File: config.mk
export PLATFORM = asap7
export DESIGN_NAME = axi_master_write
export DESIGN_NICKNAME = d
export VERILOG_FILES = /design/src/rtl/axi_master_write_pkg.sv /design/src/rtl/axi_master_write.sv
export SDC_FILE = /design/constraint.sdc
export NUM_CORES = 1
export LEC_CHECK = 0
export BUFFER_PORTS_ARGS = -buffer_cell BUFx4_ASAP7_75t_R
export CAP_MARGIN = 20
export CORE_MARGIN = 1
export CORE_UTILIZATION = 52
export CORNER = TC
export CTS_BUF_LIST = BUFx8_ASAP7_75t_R
export CTS_CLUSTER_DIAMETER = 10
export CTS_CLUSTER_SIZE = 14
export DETAILED_ROUTE_END_ITERATION = 12
export GPL_TIMING_DRIVEN = 0
export PLACE_DENSITY = 0.89
export SETUP_SLACK_MARGIN = 15.0
export SYNTH_ARGS = -nofsm -noshare
export SYNTH_HDL_FRONTEND = slang
export SYNTH_SLANG_ARGS = --single-unit
File: constraint.sdc
# times in ps, capacitances in fF
create_clock -name clk -period 515 [get_ports clk]
set_input_delay 25.75 -clock clk [delete_from_list [all_inputs] [get_ports clk]]
set_output_delay 25.75 -clock clk [all_outputs]
set_load 1 [all_outputs]
File: src/rtl/axi_master_write_pkg.sv
// Shared types and constants for the single-burst AXI write master.
// Holds FSM states, AXI response/burst encodings and bus widths.
package axi_master_write_pkg;

  localparam int unsigned ADDR_W = 32;
  localparam int unsigned DATA_W = 32;
  localparam int unsigned ID_W   = 12;
  localparam int unsigned STRB_W = DATA_W / 8;
  localparam int unsigned LEN_W  = 8;

  typedef enum logic [1:0] {
    StIdle,
    StXfer,
    StResp
  } state_e;

  localparam logic [1:0] AXI_RESP_OKAY   = 2'b00;
  localparam logic [1:0] AXI_RESP_EXOKAY = 2'b01;
  localparam logic [1:0] AXI_RESP_SLVERR = 2'b10;
  localparam logic [1:0] AXI_RESP_DECERR = 2'b11;

  localparam logic [1:0] BURST_FIXED = 2'b00;
  localparam logic [1:0] BURST_INCR  = 2'b01;
  localparam logic [1:0] BURST_WRAP  = 2'b10;

  // A response carrying someone else's ID is reported as a slave error.
  function automatic logic [1:0] resolve_resp(input logic [1:0]      bresp,
                                              input logic [ID_W-1:0] bid,
                                              input logic [ID_W-1:0] id);
    return (bid != id) ? AXI_RESP_SLVERR : bresp;
  endfunction

endpackage

File: src/rtl/axi_master_write.sv
// AXI write master: one command in, one AW, len+1 W beats streamed straight from the
// user port, then one B response reported as a done pulse.
module axi_master_write
  import axi_master_write_pkg::*;
(
  input  logic              clk,
  input  logic              rst,

  input  logic              cmd_valid,
  output logic              cmd_ready,
  input  logic [ADDR_W-1:0] cmd_addr,
  input  logic [LEN_W-1:0]  cmd_len,
  input  logic [2:0]        cmd_size,
  input  logic [1:0]        cmd_burst,
  input  logic [ID_W-1:0]   cmd_id,

  input  logic [DATA_W-1:0] wr_data,
  input  logic [STRB_W-1:0] wr_strb,
  input  logic              wr_valid,
  output logic              wr_ready,

  output logic              m_axi_awvalid,
  input  logic              m_axi_awready,
  output logic [ADDR_W-1:0] m_axi_awaddr,
  output logic [LEN_W-1:0]  m_axi_awlen,
  output logic [2:0]        m_axi_awsize,
  output logic [1:0]        m_axi_awburst,
  output logic [ID_W-1:0]   m_axi_awid,

  output logic              m_axi_wvalid,
  input  logic              m_axi_wready,
  output logic [DATA_W-1:0] m_axi_wdata,
  output logic [STRB_W-1:0] m_axi_wstrb,
  output logic              m_axi_wlast,
  output logic [ID_W-1:0]   m_axi_wid,

  input  logic              m_axi_bvalid,
  output logic              m_axi_bready,
  input  logic [1:0]        m_axi_bresp,
  input  logic [ID_W-1:0]   m_axi_bid,

  output logic              done,
  output logic [1:0]        done_resp,
  output logic [ID_W-1:0]   done_id,
  output logic              busy
);

  state_e            state_q;
  logic              aw_pending_q;
  logic              w_open_q;
  logic              cmd_ready_q;
  logic              bready_q;
  logic              busy_q;
  logic              done_q;
  logic [1:0]        done_resp_q;
  logic [ID_W-1:0]   done_id_q;
  logic [ADDR_W-1:0] addr_q;
  logic [LEN_W-1:0]  len_q;
  logic [2:0]        size_q;
  logic [1:0]        burst_q;
  logic [ID_W-1:0]   id_q;
  logic [LEN_W-1:0]  beat_q;

  logic cmd_acc;
  logic aw_hs;
  logic w_hs;
  logic last_hs;
  logic aw_done;
  logic w_done;

  assign cmd_acc = cmd_valid & cmd_ready_q;
  assign aw_hs   = aw_pending_q & m_axi_awready;
  assign w_hs    = m_axi_wvalid & m_axi_wready;
  assign last_hs = w_hs & m_axi_wlast;
  // Either channel may finish first; a channel already finished counts as done.
  assign aw_done = ~aw_pending_q | aw_hs;
  assign w_done  = ~w_open_q | last_hs;

  assign cmd_ready     = cmd_ready_q;
  assign busy          = busy_q;
  assign done          = done_q;
  assign done_resp     = done_resp_q;
  assign done_id       = done_id_q;

  assign m_axi_awvalid = aw_pending_q;
  assign m_axi_awaddr  = addr_q;
  assign m_axi_awlen   = len_q;
  assign m_axi_awsize  = size_q;
  assign m_axi_awburst = burst_q;
  assign m_axi_awid    = id_q;

  // Zero-latency pass-through: no skid buffer between the user stream and W.
  assign m_axi_wvalid  = wr_valid & w_open_q;
  assign wr_ready      = m_axi_wready & w_open_q;
  assign m_axi_wdata   = wr_data;
  assign m_axi_wstrb   = wr_strb;
  assign m_axi_wlast   = (beat_q == len_q);
  assign m_axi_wid     = id_q;

  assign m_axi_bready  = bready_q;

  always_ff @(posedge clk) begin
    if (rst) begin
      state_q      <= StIdle;
      aw_pending_q <= 1'b0;
      w_open_q     <= 1'b0;
      cmd_ready_q  <= 1'b1;
      bready_q     <= 1'b0;
      busy_q       <= 1'b0;
      done_q       <= 1'b0;
      done_resp_q  <= AXI_RESP_OKAY;
      done_id_q    <= '0;
      addr_q       <= '0;
      len_q        <= '0;
      size_q       <= '0;
      burst_q      <= '0;
      id_q         <= '0;
      beat_q       <= '0;
    end else begin
      done_q <= 1'b0;
      unique case (state_q)
        StIdle: begin
          // Re-opens one cycle after a completion so done never overlaps acceptance.
          cmd_ready_q <= 1'b1;
          if (cmd_acc) begin
            addr_q       <= cmd_addr;
            len_q        <= cmd_len;
            size_q       <= cmd_size;
            burst_q      <= cmd_burst;
            id_q         <= cmd_id;
            beat_q       <= '0;
            aw_pending_q <= 1'b1;
            w_open_q     <= 1'b1;
            cmd_ready_q  <= 1'b0;
            busy_q       <= 1'b1;
            state_q      <= StXfer;
          end
        end
        StXfer: begin
          if (aw_hs) begin
            aw_pending_q <= 1'b0;
          end
          if (last_hs) begin
            w_open_q <= 1'b0;
          end else if (w_hs) begin
            beat_q <= beat_q + 8'd1;
          end
          if (aw_done && w_done) begin
            bready_q <= 1'b1;
            state_q  <= StResp;
          end
        end
        StResp: begin
          if (m_axi_bvalid) begin
            done_resp_q <= resolve_resp(m_axi_bresp, m_axi_bid, id_q);
            done_id_q   <= m_axi_bid;
            done_q      <= 1'b1;
            bready_q    <= 1'b0;
            busy_q      <= 1'b0;
            state_q     <= StIdle;
          end
        end
        default: begin
          state_q <= StIdle;
        end
      endcase
    end
  end

endmodule

==> results of run 1 <==
## state kept, by name, summed over array words and instances (netlist names), 3 cells and up
name,flops
beat_q,8
done_id,12
m_axi_awaddr,32
m_axi_awid,12
m_axi_awlen,8
m_axi_awsize,3
## placed cells by master, fill, tap and decap left out, types with 3 or more instances in the layout
cell      count
OR4x1         6
XNOR2x2      12
BUFx2        72
OR2x2        70
AND3x1        6
INVx1        97
BUFx8        10
NOR2x1        3
AO21x1       10
DFFHQNx1     87
NAND2x1      11
AOI21x1       7
OR3x1        12
XOR2x2        8
AND2x2        9
BUFx4       203
OA211x2      71
## critical path, stage by stage, from the launching register on
cell and delay (ps):
DFFHQNx1 69, XOR2x2 34, OR4x1 44, NOR2x1 35, BUFx4 39
## layer usage
layer | track usage (%) | vias up
M7 | 0 | -
M6 | 0 | 0
M5 | 5.50 | 0
M4 | 4.91 | 135
M3 | 21.3 | 388
M2 | 23.3 | 2472
M1 | - | 1937
## cell type report
cell class	instances	area, um2
fillers	556	27.7
flip-flops and latches	87	25.4
multi-input cells	235	24.9
repair buffers	203	20.7
plain buffers	74	5.54
inverters	94	4.11
well taps	78	2.27
clock buffers	10	1.75
clock inverters	4	0.204
## kinds of logic (layout without fill, tap and decap cells)
group / Yosys count / in the layout
buf+inv: 168 / 385
flops: 87 / 87
compound gates: 94 / 94
xor+xnor: 20 / 20
simple gates: 121 / 121
## worst min-delay path by stage
stage | from | to | slack, ps | cells after the start
after floorplan | m_axi_bvalid | state_q[1]$_SDFFE_PP0P_ | 39 | 2
after global placement | rst | m_axi_awvalid$_SDFFE_PP0P_ | 59 | 2
after detailed placement | rst | m_axi_awvalid$_SDFFE_PP0P_ | 60 | 2
after CTS | rst | m_axi_awvalid$_SDFFE_PP0P_ | 1 | 2
after global routing | rst | m_axi_bready$_SDFFE_PP0P_ | 1 | 2
final | rst | m_axi_awvalid$_SDFFE_PP0P_ | 2 | 2
## report_power, final
part           internal, mW  total [mW]  switching, mW
clock                0.0677       0.132         0.0647
combinational         0.103       0.162         0.0597
sequential            0.229       0.238        0.00899
## stage by stage
step	instance area [um2]	hold WS (ps)	setup slack [ps]
2_1_floorplan	59.9	38.6	259
3_3_place_gp	82.9	59.0	243
3_5_place_dp	82.9	59.7	235
4_1_cts	84.9	1.44	215
5_1_grt	84.9	1.06	205
6_report	84.9	2.13	214
==> key figures, run 1 <==
Worst setup path
  – Crit path kind: reg -> out
  – Reg2Reg Capture Point: beat_q[4]$_SDFFE_PP0P_
  – Worst reg2reg path depth: 6
  – Crit. End Element: primary output
  – Worst endpoint required time: 489 ps
  – Worst EP arrival: 275 ps
  – Critical path origin: beat_q[1]$_SDFFE_PP0P_
  – RR Startpoint: state_q[1]$_SDFFE_PP0P_
  – Worst Setup Start Kind: flip-flop
  – Critical-path maximum fanout: 7
  – Reg2reg setup slack: 240 ps
  – Worst setup path end: m_axi_wlast

Synth
  – Area share of fa/ha/maj cells after synthesis: 0%
  – FF+latch count, synth: 87
  – Most frequent cells after synthesis: 94 x INVx1, 87 x DFFHQNx1, 72 x BUFx2, 71 x OA211x2, 70 x OR2x2
  – Gate Count Post-Synth: 490
  – Syn Area/Cell: 0.122 um2
  – Yosys warnings: 1
  – Asr flop ratio synth: 0%
  – Largest family of logic cells by synthesized area: simple AND/OR/NAND/NOR gates
  – Post-synth top area cell: DFFHQNx1
  – Top-count cell post-synth: INVx1
  – Syn Nets: 604
  – XOR/XNOR Fraction of Synth Area: 5.35%
  – Post-synthesis sequential area ratio: a little over two fifths
  – Area contributors post-synth: DFFHQNx1 42%, OA211x2 14%, OR2x2 10%
  – Post-synthesis compound-gate area fraction: 18.1%
  – Area share of the largest cell type after synthesis: 42.3%
  – Synthesized area: 59.9 um2
  – Synth cell types: 24
  – Simple-gate portion of the synthesized area: 18.1%
  – Primary FF master, synth: DFFHQNx1

Clocking
  – Worst skew pair latency: 53 ps
  – Max Root-Sink Buffers: 2
  – Post-CTS Setup Inserts: 0
  – CTS tree: built
  – Hold_buf cts: 0
  – Num CTS Buffers: 9
  – Root buf cell: BUFx8
  – CTS HTree Levels: 3
  – Clock-pin slew on the worst setup and hold paths: 16 ps
  – Cts repair resizes: 0
  – Clk sinks: 87

STA
  – Fin. max-slew vios: 0
  – Total negative slack: 0 ps
  – Worst slew margin: 81.0%
  – Final period utilization: 58.4%
  – Fmax achieved: 3330 MHz
  – Hold Vio Cnt, Final: 0
  – RSZ-0062 raised after global routing: no
  – Worst Tran Pin Value: between 60 and 70 ps
  – Setup Viol. Count Final: 0
  – Clk_skew: 2.75 ps
  – Min cycle time layout: 301 ps

Drt
  – DRT iter0 DRCs: roughly 160
  – DR vias: 4932
  – M4 WL: about 160 um
  – DRC viols: 0
  – Antenna-violating nets left: 0
  – Drt first pass iters: 3
  – M2 WL: between 500 and 600 um
  – Average wire per standard cell: 1.91 um
  – Routed vias/inst: 6.28
  – Final wirelength: 1500 um
  – Routed wl M3: 679 um
  – DR top layer: M5

Global routing
  – Grt ovf: 0
  – Vias in the first global route: between 4000 and 5000
  – GRT Overall Usage: 11.1%
  – Largest net degree at the start of global routing: 13
  – First-pass GRT wire length: 2330 um

Placement
  – Placed Instances: 771
  – GPL Wtd Cong: around 0.57
  – Hpwl dp: about 1200 um
  – I/O Buffers: between 200 and 250

Layout
  – N_diodes: 0
  – Layout net count: 818
  – Final core occ: 75.4%
  – Area growth, synth to finish: 41.6%
  – Share of cells above drive strength 1: 65.2%
  – Post-Layout Cell Count: approximately 790

Worst hold path
  – Worst hold path class: in -> reg

Floorplanning
  – Site row count: 39
  – Ports: roughly 240
  – Core area: 113 um2
  – Die Y: 12.7 um
  – Initial Util: 53.2%
  – Die X: 12.7 um
  – Total die area: 162 um2

Pwr
  – Leak: 86.6 nW
  – PD cells: 6290 nW/um2
  – Peak supply drop: ~3600 uV
  – Tot Pwr: roughly 0.53 mW

Status
  – Status: complete, no violations

Run
  – Max Cap Viol: 0
(Power assumes the default switching activity.)
==> run 2, diff against run 1 <==
CORE_UTILIZATION = 48   (was 52)
PLACE_DENSITY = 0.83   (was 0.89)
clock period = 290 ps   (was 515 ps; I/O delays follow)
==> key figures, run 2 (same netlist as run 1, synthesis figures left out) <==
Drt
  – DRC viols: 0
  – Antenna-violating nets left: 0
  – DRT iter0 DRCs: a little over 100
  – Average wire per standard cell: around 1.8 um
  – DR vias: 4813
  – Final wirelength: between 1000 and 1500 um
  – Routed vias/inst: 6.05
  – Drt first pass iters: 4

Clocking
  – Clock-pin slew on the worst setup and hold paths: 17 ps
  – Clk sinks: 87
  – Max Root-Sink Buffers: 2
  – CTS tree: built
  – Worst skew pair latency: 54 ps
  – Root buf cell: BUFx8
  – CTS HTree Levels: 3
  – Num CTS Buffers: 9

Placement
  – Hpwl dp: 1180 um
  – GPL Wtd Cong: 0.556
  – I/O Buffers: 203
  – Placed inst area: 83.0 um2
  – Pre-CTS setup slack: 14.8 ps

Pwr
  – Peak supply drop: 7040 uV
  – Share of power burned in registers: 44.6%
  – PD cells: 11100 nW/um2
  – Internal power: 0.703 mW
  – Switch share: approximately a quarter
  – Leak: about 87 nW
  – P_sw: 0.244 mW
  – Comb power frac: just over 30%
  – Clock network power share: between 20% and 30%

Floorplanning
  – Initial Util: 48.6%
  – Ports: 241
  – Total die area: 173 um2
  – Core area: 123 um2
  – Site row count: 41
  – Die Y: 13.2 um
  – Die X: 13.2 um

Run
  – Max Cap Viol: 0

Global routing
  – Vias in the first global route: 4932
  – Largest net degree at the start of global routing: 14
  – GRT Overall Usage: 10.3%
  – First-pass GRT wire length: 2320 um
  – Grt ovf: 0

Layout
  – Area of the multi-input gates: 24.9 um2
  – Flip-flop count of the largest register after layout: 32
  – Area growth, synth to finish: 42.7%
  – Fillers: 640
  – Final core occ: 69.4%
  – Reg area: 25.4 um2
  – N_diodes: 0
  – Layout net count: 824
  – Commonest non-fill, non-tap cells in the layout: 203 x BUFx4, 95 x INVx1, 86 x DFFHQNx1
  – Commonest non-fill, non-tap cell in the layout: BUFx4
  – Final Instance Area: between 80 and 90 um2
  – Share of cells above drive strength 1: 66.1%

Worst setup path
  – CP Buf/Inv Count: 2
  – Crit path cell chain: BUFx6f > XOR2x2 > OR4x1 > OA21x2 > BUFx6f > OR3x1 > AOI21x1
  – Crit path kind: reg -> reg
  – Cell mode on critical path: BUFx6f
  – Reg2reg setup slack: 23 ps
  – Critical-path maximum fanout: 10
  – Reg2Reg Capture Point: beat_q[0]$_SDFFE_PP0P_
  – Critical path's slowest cell: DFFHQNx1
  – Crit. End Element: flip-flop
  – RR Startpoint: beat_q[0]$_SDFFE_PP0P_
  – Delay-heaviest family, CP: simple AND/OR/NAND/NOR gates
  – Crit-path max cell delay: 54 ps
  – Worst endpoint required time: 331 ps
  – Worst Setup Start Kind: flip-flop
  – Worst reg2reg path depth: 7
  – Worst EP arrival: 308 ps

STA
  – Fin. max-slew vios: 0
  – Final hold slack: 2.66 ps
  – Worst Tran Pin Value: 59.1 ps
  – Setup WS post-layout: approximately 23 ps
  – Final period utilization: 92.2%
  – Worst slew margin: slightly above 80%
  – Hold Vio Cnt, Final: 0
  – Setup Viol. Count Final: 0
  – Min cycle time layout: around 270 ps
  – Total negative slack: 0 ps
  – Fmax achieved: 3740 MHz
  – Clk_skew: around 3.2 ps
  – RSZ-0062 raised after global routing: no

Worst hold path
  – Hold_sp: m_axi_bresp[0]
  – Hold path cells: 4
  – Worst hold path class: in -> reg
  – Hold EP: done_resp[0]$_SDFFE_PP0P_

Status
  – Status: complete, no violations
==> run 2: changes by cell type in the layout (fill, tap and decap cells not counted), sizes merged <==
cell,delta
INV,+1
BUF,+5
==> run 2: worst min-delay path, delay by kind of cell <==
family                 cells  cell delay [ps]
buffers and inverters      2               29
and+or+nand+nor            1               16
AOI/OAI and AO/OA          1               10
==> run 2: final cells by class <==
| class | instances | area share, % |
|---|---|---|
| flip-flops and latches | 87 | 29.7 |
| multi-input cells | 235 | 29.2 |
| repair buffers | 209 | 24.8 |
| plain buffers | 74 | 6.50 |
| inverters | 94 | 4.81 |
| well taps | 82 | 2.80 |
| clock buffers | 9 | 1.84 |
| clock inverters | 5 | 0.392 |
==> run 2: power groups by stage <==
stage	clock network (mW)	logic [mW]	registers [mW]
2_1_floorplan	0	0.161	0.433
3_3_place_gp	0	0.286	0.435
3_5_place_dp	0	0.288	0.435
4_1_cts	0.236	0.293	0.423
5_1_grt	0.247	0.305	0.425
6_report	0.234	0.291	0.423
==> run 2: how the worst max path moves through the flow <==
stage / startpoint / end / slack (ps) / cells after the start
2_1_floorplan: beat_q[1]$_SDFFE_PP0P_ / beat_q[0]$_SDFFE_PP0P_ / 34 / 6
3_3_place_gp: state_q[1]$_SDFFE_PP0P_ / beat_q[4]$_SDFFE_PP0P_ / 17 / 6
3_5_place_dp: state_q[1]$_SDFFE_PP0P_ / beat_q[4]$_SDFFE_PP0P_ / 15 / 6
4_1_cts: state_q[1]$_SDFFE_PP0P_ / beat_q[3]$_SDFFE_PP0P_ / 17 / 6
5_1_grt: state_q[1]$_SDFFE_PP0P_ / beat_q[4]$_SDFFE_PP0P_ / 15 / 6
6_report: beat_q[0]$_SDFFE_PP0P_ / beat_q[0]$_SDFFE_PP0P_ / 23 / 7
==> run 2: what timing repair did <==
item / 4_1_cts / 5_1_grt
resized for setup: 1 / 2
setup buffers: 2 / 0
hold buffers: 4 / 0
setup endpoints to repair: 1 / 12
pin swaps: 1 / 0
hold endpoints to repair: 9 / 0
==> run 2: metrics by stage <==
| stage | instances | power, mW |
|---|---|---|
| 3_5_place_dp | 775 | 0.724 |
| 3_3_place_gp | 775 | 0.720 |
| 5_1_grt | 795 | 0.977 |
| 6_report | 795 | 0.948 |
| 4_1_cts | 795 | 0.953 |
| 2_1_floorplan | 490 | 0.594 |
==> run 2: metal layers <==
layer,routed length (um),vias up,GRT usage (%)
M4,156,137,4.52
M7,0,-,0
M2,545,2355,22.0
M6,0,0,0
M3,639,372,19.2
M1,-,1949,-
M5,104,0,5.11
